File: config.mk
export PLATFORM = ihp-sg13g2
export DESIGN_NAME = arm_regfile_mp
export DESIGN_NICKNAME = d
export VERILOG_FILES = /design/src/rtl/arm_core_pkg.sv /design/src/rtl/arm_rf_scoreboard.sv /design/src/rtl/arm_regfile_mp.sv
export SDC_FILE = /design/constraint.sdc
export NUM_CORES = 2
export LEC_CHECK = 0
export BUFFER_PORTS_ARGS = -buffer_cell sg13g2_buf_2
export CAP_MARGIN = 30
export CORE_MARGIN = 22
export CORE_UTILIZATION = 45
export DETAILED_ROUTE_END_ITERATION = 7
export PLACE_DENSITY = 0.74
export REMOVE_ABC_BUFFERS = 1
export SLEW_MARGIN = 20
export SYNTH_ARGS = -nofsm -noshare
export SYNTH_HDL_FRONTEND = slang
export SYNTH_HIERARCHICAL = 1
export SYNTH_SLANG_ARGS = --single-unit
File: constraint.sdc
create_clock -name clk -period 11.4 [get_ports clk]
set_input_delay 2.28 -clock clk [delete_from_list [all_inputs] [get_ports clk]]
set_output_delay 2.28 -clock clk [all_outputs]
set_load 0.1 [all_outputs]
File: src/rtl/arm_core_pkg.sv
// Core-wide ARM register constants shared by the register file and its scoreboard.
package arm_core_pkg;

   localparam int REG_SP = 13;
   localparam int REG_LR = 14;
   localparam int REG_PC = 15;

   localparam int REG_AW = 4;

   typedef logic [REG_AW-1:0] reg_addr_t;

endpackage

File: src/rtl/arm_rf_scoreboard.sv
// Per-register busy scoreboard for outstanding loads: set on issue, cleared by the
// load writeback port; a same-cycle set wins over the clear.
module arm_rf_scoreboard #(
   parameter  int NUM_REGS = 16,
   parameter  int PC_IDX   = 15,
   localparam int AW       = $clog2(NUM_REGS)
) (
   input  logic                clk,
   input  logic                reset,
   input  logic                set_en,
   input  logic [AW-1:0]       set_addr,
   input  logic                clr_en,
   input  logic [AW-1:0]       clr_addr,
   output logic [NUM_REGS-1:0] busy_vec
);

   logic [NUM_REGS-1:0] set_vec;
   logic [NUM_REGS-1:0] clr_vec;
   logic [NUM_REGS-1:0] busy_q;

   // The PC slot is never marked busy, so its bit stays 0 from reset on.
   always_comb begin
      set_vec = '0;
      clr_vec = '0;
      for (int r = 0; r < NUM_REGS; r++) begin
         if (r != PC_IDX) begin
            set_vec[r] = set_en && (set_addr == AW'(r));
         end
         clr_vec[r] = clr_en && (clr_addr == AW'(r));
      end
   end

   always_ff @(posedge clk or posedge reset) begin
      if (reset) begin
         busy_q <= '0;
      end else begin
         busy_q <= (busy_q & ~clr_vec) | set_vec;
      end
   end

   assign busy_vec = busy_q;

endmodule

File: src/rtl/arm_regfile_mp.sv
// Multi-port ARM register file: async read ports with optional write bypass, two
// synchronous write ports (WP0 wins on collision), PC slot aliased to i_pc.
module arm_regfile_mp
   import arm_core_pkg::*;
#(
   parameter  int DATA_WIDTH = 32,
   parameter  int NUM_REGS   = 16,
   parameter  int NUM_RD     = 3,
   parameter  int PC_IDX     = REG_PC,
   parameter  int BYPASS     = 1,
   localparam int AW         = $clog2(NUM_REGS)
) (
   input  logic                           clk,
   input  logic                           reset,
   input  logic [NUM_RD*AW-1:0]           i_rd_addr,
   output logic [NUM_RD*DATA_WIDTH-1:0]   o_rd_data,
   output logic [NUM_RD-1:0]              o_rd_busy,
   input  logic                           i_wp0_en,
   input  logic [AW-1:0]                  i_wp0_addr,
   input  logic [DATA_WIDTH-1:0]          i_wp0_data,
   input  logic                           i_wp1_en,
   input  logic [AW-1:0]                  i_wp1_addr,
   input  logic [DATA_WIDTH-1:0]          i_wp1_data,
   input  logic                           i_sb_set,
   input  logic [AW-1:0]                  i_sb_addr,
   input  logic [DATA_WIDTH-1:0]          i_pc,
   output logic                           o_pc_wr,
   output logic [DATA_WIDTH-1:0]          o_pc_wr_data,
   output logic [NUM_REGS*DATA_WIDTH-1:0] o_reg_bus,
   output logic [NUM_REGS-1:0]            o_busy_vec
);

   logic [DATA_WIDTH-1:0] regs_q [NUM_REGS];
   logic [NUM_REGS-1:0]   busy_vec;
   logic                  wp0_hit_pc;
   logic                  wp1_hit_pc;

   // Non-power-of-2 register counts leave unused address codes; they read as 0.
   function automatic logic in_range(input logic [AW-1:0] a);
      return int'(a) < NUM_REGS;
   endfunction

   // Out-of-range addresses match no slot, so those writes fall away naturally.
   always_ff @(posedge clk or posedge reset) begin
      if (reset) begin
         for (int r = 0; r < NUM_REGS; r++) begin
            regs_q[r] <= '0;
         end
      end else begin
         for (int r = 0; r < NUM_REGS; r++) begin
            if (r != PC_IDX) begin
               if (i_wp0_en && (i_wp0_addr == AW'(r))) begin
                  regs_q[r] <= i_wp0_data;
               end else if (i_wp1_en && (i_wp1_addr == AW'(r))) begin
                  regs_q[r] <= i_wp1_data;
               end
            end
         end
      end
   end

   arm_rf_scoreboard #(
      .NUM_REGS (NUM_REGS),
      .PC_IDX   (PC_IDX)
   ) u_scoreboard (
      .clk      (clk),
      .reset    (reset),
      .set_en   (i_sb_set),
      .set_addr (i_sb_addr),
      .clr_en   (i_wp1_en),
      .clr_addr (i_wp1_addr),
      .busy_vec (busy_vec)
   );

   assign wp0_hit_pc = i_wp0_en && (i_wp0_addr == AW'(PC_IDX));
   assign wp1_hit_pc = i_wp1_en && (i_wp1_addr == AW'(PC_IDX));

   always_comb begin
      o_pc_wr      = wp0_hit_pc || wp1_hit_pc;
      o_pc_wr_data = '0;
      if (wp0_hit_pc) begin
         o_pc_wr_data = i_wp0_data;
      end else if (wp1_hit_pc) begin
         o_pc_wr_data = i_wp1_data;
      end
   end

   for (genvar k = 0; k < NUM_RD; k++) begin : g_rd
      logic [AW-1:0]         addr;
      logic [DATA_WIDTH-1:0] data;

      assign addr = i_rd_addr[k*AW +: AW];

      // PC reads never bypass: the PC write leaves through o_pc_wr instead.
      always_comb begin
         data = '0;
         if (!in_range(addr)) begin
            data = '0;
         end else if (addr == AW'(PC_IDX)) begin
            data = i_pc;
         end else if ((BYPASS != 0) && i_wp0_en && (i_wp0_addr == addr)) begin
            data = i_wp0_data;
         end else if ((BYPASS != 0) && i_wp1_en && (i_wp1_addr == addr)) begin
            data = i_wp1_data;
         end else begin
            data = regs_q[addr];
         end
      end

      assign o_rd_data[k*DATA_WIDTH +: DATA_WIDTH] = data;
      assign o_rd_busy[k] = in_range(addr) ? busy_vec[addr] : 1'b0;
   end

   for (genvar r = 0; r < NUM_REGS; r++) begin : g_bus
      if (r == PC_IDX) begin : g_pc
         assign o_reg_bus[r*DATA_WIDTH +: DATA_WIDTH] = i_pc;
      end else begin : g_gpr
         assign o_reg_bus[r*DATA_WIDTH +: DATA_WIDTH] = regs_q[r];
      end
   end

   assign o_busy_vec = busy_vec;

endmodule

== Word-level counts from Yosys, hierarchy flattened ==
Cells that the tools add are included.

* RAM bits: 0
* Memories: 0
* Word-level logic and storage cells: 209
* Bits in read-only memories: 0
* Flip-flop bits (word level): 496
* Output and inout port bits: 660
* Bits in latches: 0
* Input port bits: 125

* Muxes and demuxes: 56
* $add $sub $neg: 0
* Shifts and indexed selects: 0
* Eq/ne operators: 53
* $lt $le $gt $ge: 6
* Multipliers: 0
* Bitwise operators: 6
* Reductions and logical operators: 72
* Div/mod/pow operators: 0

{| class="wikitable"
|+ Operator list
! cell !! count
|-
| $mux W32 || 47
|-
| $bmux W32 S4 || 3
|-
| $eq A4 B4 Y1 const B || 26
|-
| $logic_and A1 B1 Y1 || 53
|-
| $eq A4 B3 Y1 const B || 12
|-
| $reduce_bool A2 Y1 || 15
|-
| $eq A4 B2 Y1 const B || 6
|-
| $eq A4 B4 Y1 || 6
|-
| $and A16 B16 Y16 || 1
|-
| $not A16 Y16 || 1
|-
| $or A16 B15 Y16 || 1
|-
| $ge A5 B5 Y1 const B || 3
|-
| $lt A4 B5 Y1 const B || 3
|-
| $not A4 Y5 || 3
|-
| $bmux W1 S4 || 3
|-
| $eq A4 B1 Y1 const B || 3
|-
| $logic_not A4 Y1 || 3
|-
| $mux W1 || 3
|-
| $logic_or A1 B1 Y1 || 1
|}

== Longest topological paths before layout ==
* Depth after elaboration: 7
* Depth in mapped cells: 10
* Mapped depth without buffers: 5

== Hierarchy ==
The synthesis kept the hierarchy.

{| class="wikitable"
|+ Modules (own cells, without submodules)
! module !! area each (um2) !! times used !! cells each
|-
| arm_regfile_mp || 73,884.8 || 1 || 4,566
|-
| arm_rf_scoreboard || 1,317.3 || 1 || 69
|}

== Worst setup path after synthesis ==
Ideal clock, no wire load.

* Path kind: input to output
* Start: in i_wp1_addr[2]
* End: out o_rd_data[72]
* Data required time: 9.120 ns
* Arrival time: 4.238 ns
* Slack: 4.882 ns
* Cell stages on the path: 9
* Path buffers: 4
* Cell sequence: buf_8 xor2_1 nor3_2 buf_8 a21o_1 buf_4 buf_8 nor4_1 nor4_1

* Longest elaborated chain between the ends: 5

{| class="wikitable"
|+ Ends and longest elaborated chain
! element !! RTL line !! source
|-
| start, declared || arm_regfile_mp.sv:22 || <nowiki>input logic [AW-1:0] i_wp1_addr,</nowiki>
|-
| $eq A4 B4 Y1 || arm_regfile_mp.sv:103 || <nowiki>end else if ((BYPASS != 0) && i_wp1_en && (i_wp1_addr == addr)) begin</nowiki>
|-
| $logic_and A1 B1 Y1 || arm_regfile_mp.sv:103 ||
|-
| $mux W32 || arm_regfile_mp.sv:103 ||
|-
| $mux W32 || arm_regfile_mp.sv:101 || <nowiki>end else if ((BYPASS != 0) && i_wp0_en && (i_wp0_addr == addr)) begin</nowiki>
|-
| $mux W32 || arm_regfile_mp.sv:99 || <nowiki>end else if (addr == AW'(PC_IDX)) begin</nowiki>
|-
| end, declared || arm_regfile_mp.sv:16 || <nowiki>output logic [NUM_RD*DATA_WIDTH-1:0] o_rd_data,</nowiki>
|}

No other way between the ends.

== Worst setup path after layout ==
* Start: in i_rd_addr[4]
* End: out o_rd_data[43]

* Longest elaborated chain between the ends: 7
* Elaborated cells on any way between the ends: 12
* Classes of those cells: eq/ne: 3; mux: 6; bitwise: 1; reduce/logical: 2

{| class="wikitable"
|+ Ends and longest elaborated chain
! element !! RTL line !! source
|-
| start, declared || arm_regfile_mp.sv:15 || <nowiki>input logic [NUM_RD*AW-1:0] i_rd_addr,</nowiki>
|-
| $not A4 Y5 (not written as such) || arm_regfile_mp.sv:106 || <nowiki>data = regs_q[addr];</nowiki>
|-
| $bmux W32 S4 || arm_regfile_mp.sv:106 ||
|-
| $mux W32 (not written as such) (2 in a row) || arm_regfile_mp.sv:106 ||
|-
| $mux W32 || arm_regfile_mp.sv:103 ||
|-
| $mux W32 || arm_regfile_mp.sv:101 ||
|-
| $mux W32 * || arm_regfile_mp.sv:99 ||
|}

Mark *: on every way between the ends. The rest lies on a longest branch, timed or not. The select of a mux whose other input is x is not followed.

==> flow_results.org <==
** Critical path
- STA classifies the critical path startpoint as an input port.
- Data on the critical path is required at its endpoint by 9120 ps.
- For this run, the slowest stage of the critical path takes 350 ps.
- R2R Setup Slk :: 10620 ps
- Critical path class :: in -> out
- Crit path DAT :: 5870 ps
- The worst register-to-register path ends at o_reg_bus[447].
- Tracing the worst setup path back leads to its startpoint at i_rd_addr[4].
- For this design, the slowest cell found on the critical path is sg13g2_buf_1.
- Worst path cell trace :: buf_2, buf_1, buf_1, buf_1, buf_1, buf_1, buf_1, buf_1, buf_1, buf_1, buf_1, mux4_1, mux2_1, a221oi_1, a221oi_1, buf_2
- Number of cells traversed by the worst register-to-register path :: 3
- End point of the critical path :: o_rd_data[43]
- STA classifies the critical path endpoint as a primary output.
- In this run the critical register-to-register path is launched from o_reg_bus[447].
- CP most frequent cell :: sg13g2_buf_1
- In this run the worst path has a maximum fanout of 8.

** Timing
- Post-route fraction of the period consumed by the critical path :: 0.715
- On the final layout, the worst clock skew is 0 ps.
- Slew margin rel. :: 0.488
- Setup repair after global routing left no endpoint under its margin.
- Endpoints failing hold :: 0
- At the pin with the least slew margin, the transition time is 1280 ps.
- Worst hold-check slack :: 360 ps
- Total Neg Setup Slack :: 0 ps
- Setup violations remaining at the end of the flow were counted as 0.
- The total count of max-transition violations in the final report came to 0.
- The clock period could shrink to 8150 ps.
- The number of max-fanout violations in the final report is 2.
- Fmax achieved :: 123 MHz

** Placed design
- Summed over all nets, the half-perimeter wirelength after detailed placement is 231000 um.
- After detailed placement, the total cell area comes to 0.0803 mm2.
- During placement, the flow inserted port buffers numbering 784.
- RD Place Congestion :: 0.614
- Post-placement cell count :: 5570

** GRT
- Initial antenna violation count :: 0
- For this run, global-route usage on Metal4 was measured as 0.0266.
- Across every metal layer, demand over resource in global routing totals 0.173.
- Global-route wire length before repair :: 387000 um
- For this run the aggregate overflow at the end of global routing stands at 0.
- Maximum number of pins on one net before global-route repair :: 17
- For this run, global-route usage on Metal2 was measured as 0.378.
- For this run, global-route usage on Metal3 was measured as 0.292.
- Vias in the first global route :: 40700
- Layer carrying the most global-route usage :: Metal2

** Power and ir drop
- In this run the power density over the cells is 102 mW/mm2.
- The analysis attributes to cell leakage a power of 5590 nW.
- Across the VDD grid, the largest voltage drop is 0.00393 V.

** Clocking
- TritonCTS built the clock tree.
- The number of gates resized after CTS was 0.
- TritonCTS created 79 clock buffers.
- The root buffer cell chosen for the clock tree is sg13g2_buf_16.
- The clock drives 496 sinks.
- Maximum root-to-sink buffer count :: 3
- Worst-Skew Late Latency :: 340 ps
- Clock input transition at the sequential cells of the worst setup and hold paths :: 20 ps
- Setup repair bufs after CTS :: 0
- In this run the number of H-tree levels came out at 4.
- Number of hold-repair buffers added at the cts stage :: 0

** Floorplanning
- Die boundary width :: 453 um
- Pin placement for this block handled 785 I/O pins.
- Core area :: 0.165 mm2
- The flow inserted 0 tap cells.
- The floorplan step defined a die boundary enclosing 0.205 mm2.
- Initial core utilization :: 0.455
- The floorplan has 107 rows.
- Die height :: 453 um

** Detailed routing
- Per-cell routed wire length :: 50.6 um
- Across all layers, the routed design uses 44700 vias.
- Metal2 WL :: 118000 um
- Iteration-0 DRC count of the detailed router :: 4663
- After detailed routing, the Metal4 layer carries 31800 um of wire.
- The first detailed-routing pass ran for 5 iterations.
- Dividing the detail-routed via count by the number of cells gives 7.90.
- DRC violations left :: 0
- Once detail routing completed, the nets flagged for antenna violations numbered 0.
- Metal3 wire len :: 133000 um
- For this block, the routed nets add up to 286000 um of wire.

** Synth
- Ranked by instance count, the synthesized netlist is headed by sg13g2_a21oi_1, sg13g2_dfrbpq_1, sg13g2_mux2_1, sg13g2_o21ai_1, sg13g2_nand2_1.
- A synthesized cell averages 16.2 um2.
- Among all cell types in the netlist, the one instantiated most often is sg13g2_a21oi_1.
- Warning count from the yosys run :: 4
- Top cell type's share of synthesized area :: 0.323
- Most area-consuming cells after synthesis :: sg13g2_dfrbpq_1, sg13g2_mux4_1, sg13g2_mux2_1
- The number of different library cells used by synthesis comes to 41.
- Dominant synthesized flop cell :: sg13g2_dfrbpq_1
- Summed instance area of the synthesized netlist :: 0.0752 mm2
- Sequential area share after synthesis :: 0.323
- Gate count after technology mapping :: 4635
- The largest total area in the synthesized netlist belongs to sg13g2_dfrbpq_1.
- Synthesis inferred 496 register bits.

** Final layout
- From synthesis to final layout, the design area changed by 11.7%.
- Fraction of final layout cells sized beyond drive strength 1 :: 0.160
- In the final design database the tool counted 5776 nets.
- The count of cells in the finished layout, fillers not included, comes to 5653.
- Core utilization of the finished layout :: 0.508
- Area of all placed cells without fillers :: 0.0840 mm2
- After filler insertion, the fill cell instance count of the layout stands at 9398.

** Hold path
- Number of cells on the worst hold path :: 2
- Hold Path Class :: reg -> reg

** Run status
- Outcome :: complete, but fails checks
- The checks that failed: fanout limit.

** Flow run
- Max Cap Violations :: 0
==> flip-flops by register name, indices dropped and copies added (netlist names) <==
name	cells
o_reg_bus	480
u_scoreboard/busy_vec	16
==> cell usage in the layout, fill, tap and decap left out, types with 6 or more instances in the layout <==
cell and instances:
sg13g2_nor2b_1 258, sg13g2_nor3_1 8, sg13g2_a21oi_1 641, sg13g2_buf_16 81, sg13g2_or3_1 6, sg13g2_nand3b_1 8, sg13g2_nand2b_1 105, sg13g2_dfrbpq_1 496
sg13g2_and2_1 12, sg13g2_or2_1 21, sg13g2_a221oi_1 173, sg13g2_and3_2 7, sg13g2_nand2_1 414, sg13g2_mux4_1 256, sg13g2_a21o_1 7, sg13g2_buf_2 784
sg13g2_nor3_2 11, sg13g2_nor2_1 373, sg13g2_xor2_1 21, sg13g2_a22oi_1 32, sg13g2_buf_1 788, sg13g2_nor4_1 39, sg13g2_mux2_1 455, sg13g2_o21ai_1 423
sg13g2_nand4_1 21, sg13g2_nand3_1 112, sg13g2_inv_1 70
==> layout make-up <==
type / count / area (um2) / area share
diodes: 2 / 10.9 / 0.000130
clock buffers: 81 / 3670 / 0.0437
inverters: 73 / 406 / 0.00484
multi-input cells: 3429 / 42800 / 0.509
flip-flops and latches: 496 / 24300 / 0.289
repair buffers: 1572 / 12800 / 0.153
==> routing by layer <==
layer	share of wire	vias up
Metal5	0.012	-
Metal4	0.11	240
Metal3	0.46	3661
Metal2	0.41	21500
Metal1	-	19300
==> worst max-delay path, delay by kind of cell <==
family	cells	cell delay, ps
buf+inv	12	2870
mux	2	420
compound gates	2	270
==> per-stage QoR <==
step / setup slack [ps] / power [W]
3_5_place_dp: 3370 / 0.00694
6_report: 3250 / 0.00860
4_1_cts: 3360 / 0.00852
5_1_grt: 3170 / 0.00879
3_3_place_gp: 3480 / 0.00689
2_1_floorplan: 849 / 0.00593
==> cells by family (layout without fill, tap and decap cells) <==
| family | Yosys count | after routing | share of synthesized area |
|---|---|---|---|
| simple gates | 1418 | 1418 | 0.157 |
| other cells | 0 | 2 | 0 |
| compound gates | 1276 | 1276 | 0.168 |
| flops | 496 | 496 | 0.323 |
| xor+xnor | 24 | 24 | 0.00463 |
| buf+inv | 710 | 1726 | 0.108 |
| mux | 711 | 711 | 0.239 |
==> power by group <==
| part | total, W | switching (W) | internal, W |
|---|---|---|---|
| combinational | 0.00360 | 0.00261 | 0.000997 |
| clock | 0.00160 | 0.000564 | 0.00103 |
| sequential | 0.00339 | 0.000510 | 0.00288 |
==> worst min path at each step <==
stage                              startpoint  slack (ps)                         to
floorplan           u_scoreboard/busy_vec[15]         560  u_scoreboard/busy_vec[15]
global placement    u_scoreboard/busy_vec[15]         320  u_scoreboard/busy_vec[15]
detailed placement  u_scoreboard/busy_vec[15]         340  u_scoreboard/busy_vec[15]
CTS                 u_scoreboard/busy_vec[15]         350  u_scoreboard/busy_vec[15]
global route        u_scoreboard/busy_vec[11]         370  u_scoreboard/busy_vec[11]
finish               u_scoreboard/busy_vec[1]         360   u_scoreboard/busy_vec[1]
(Power assumes the default switching activity.)
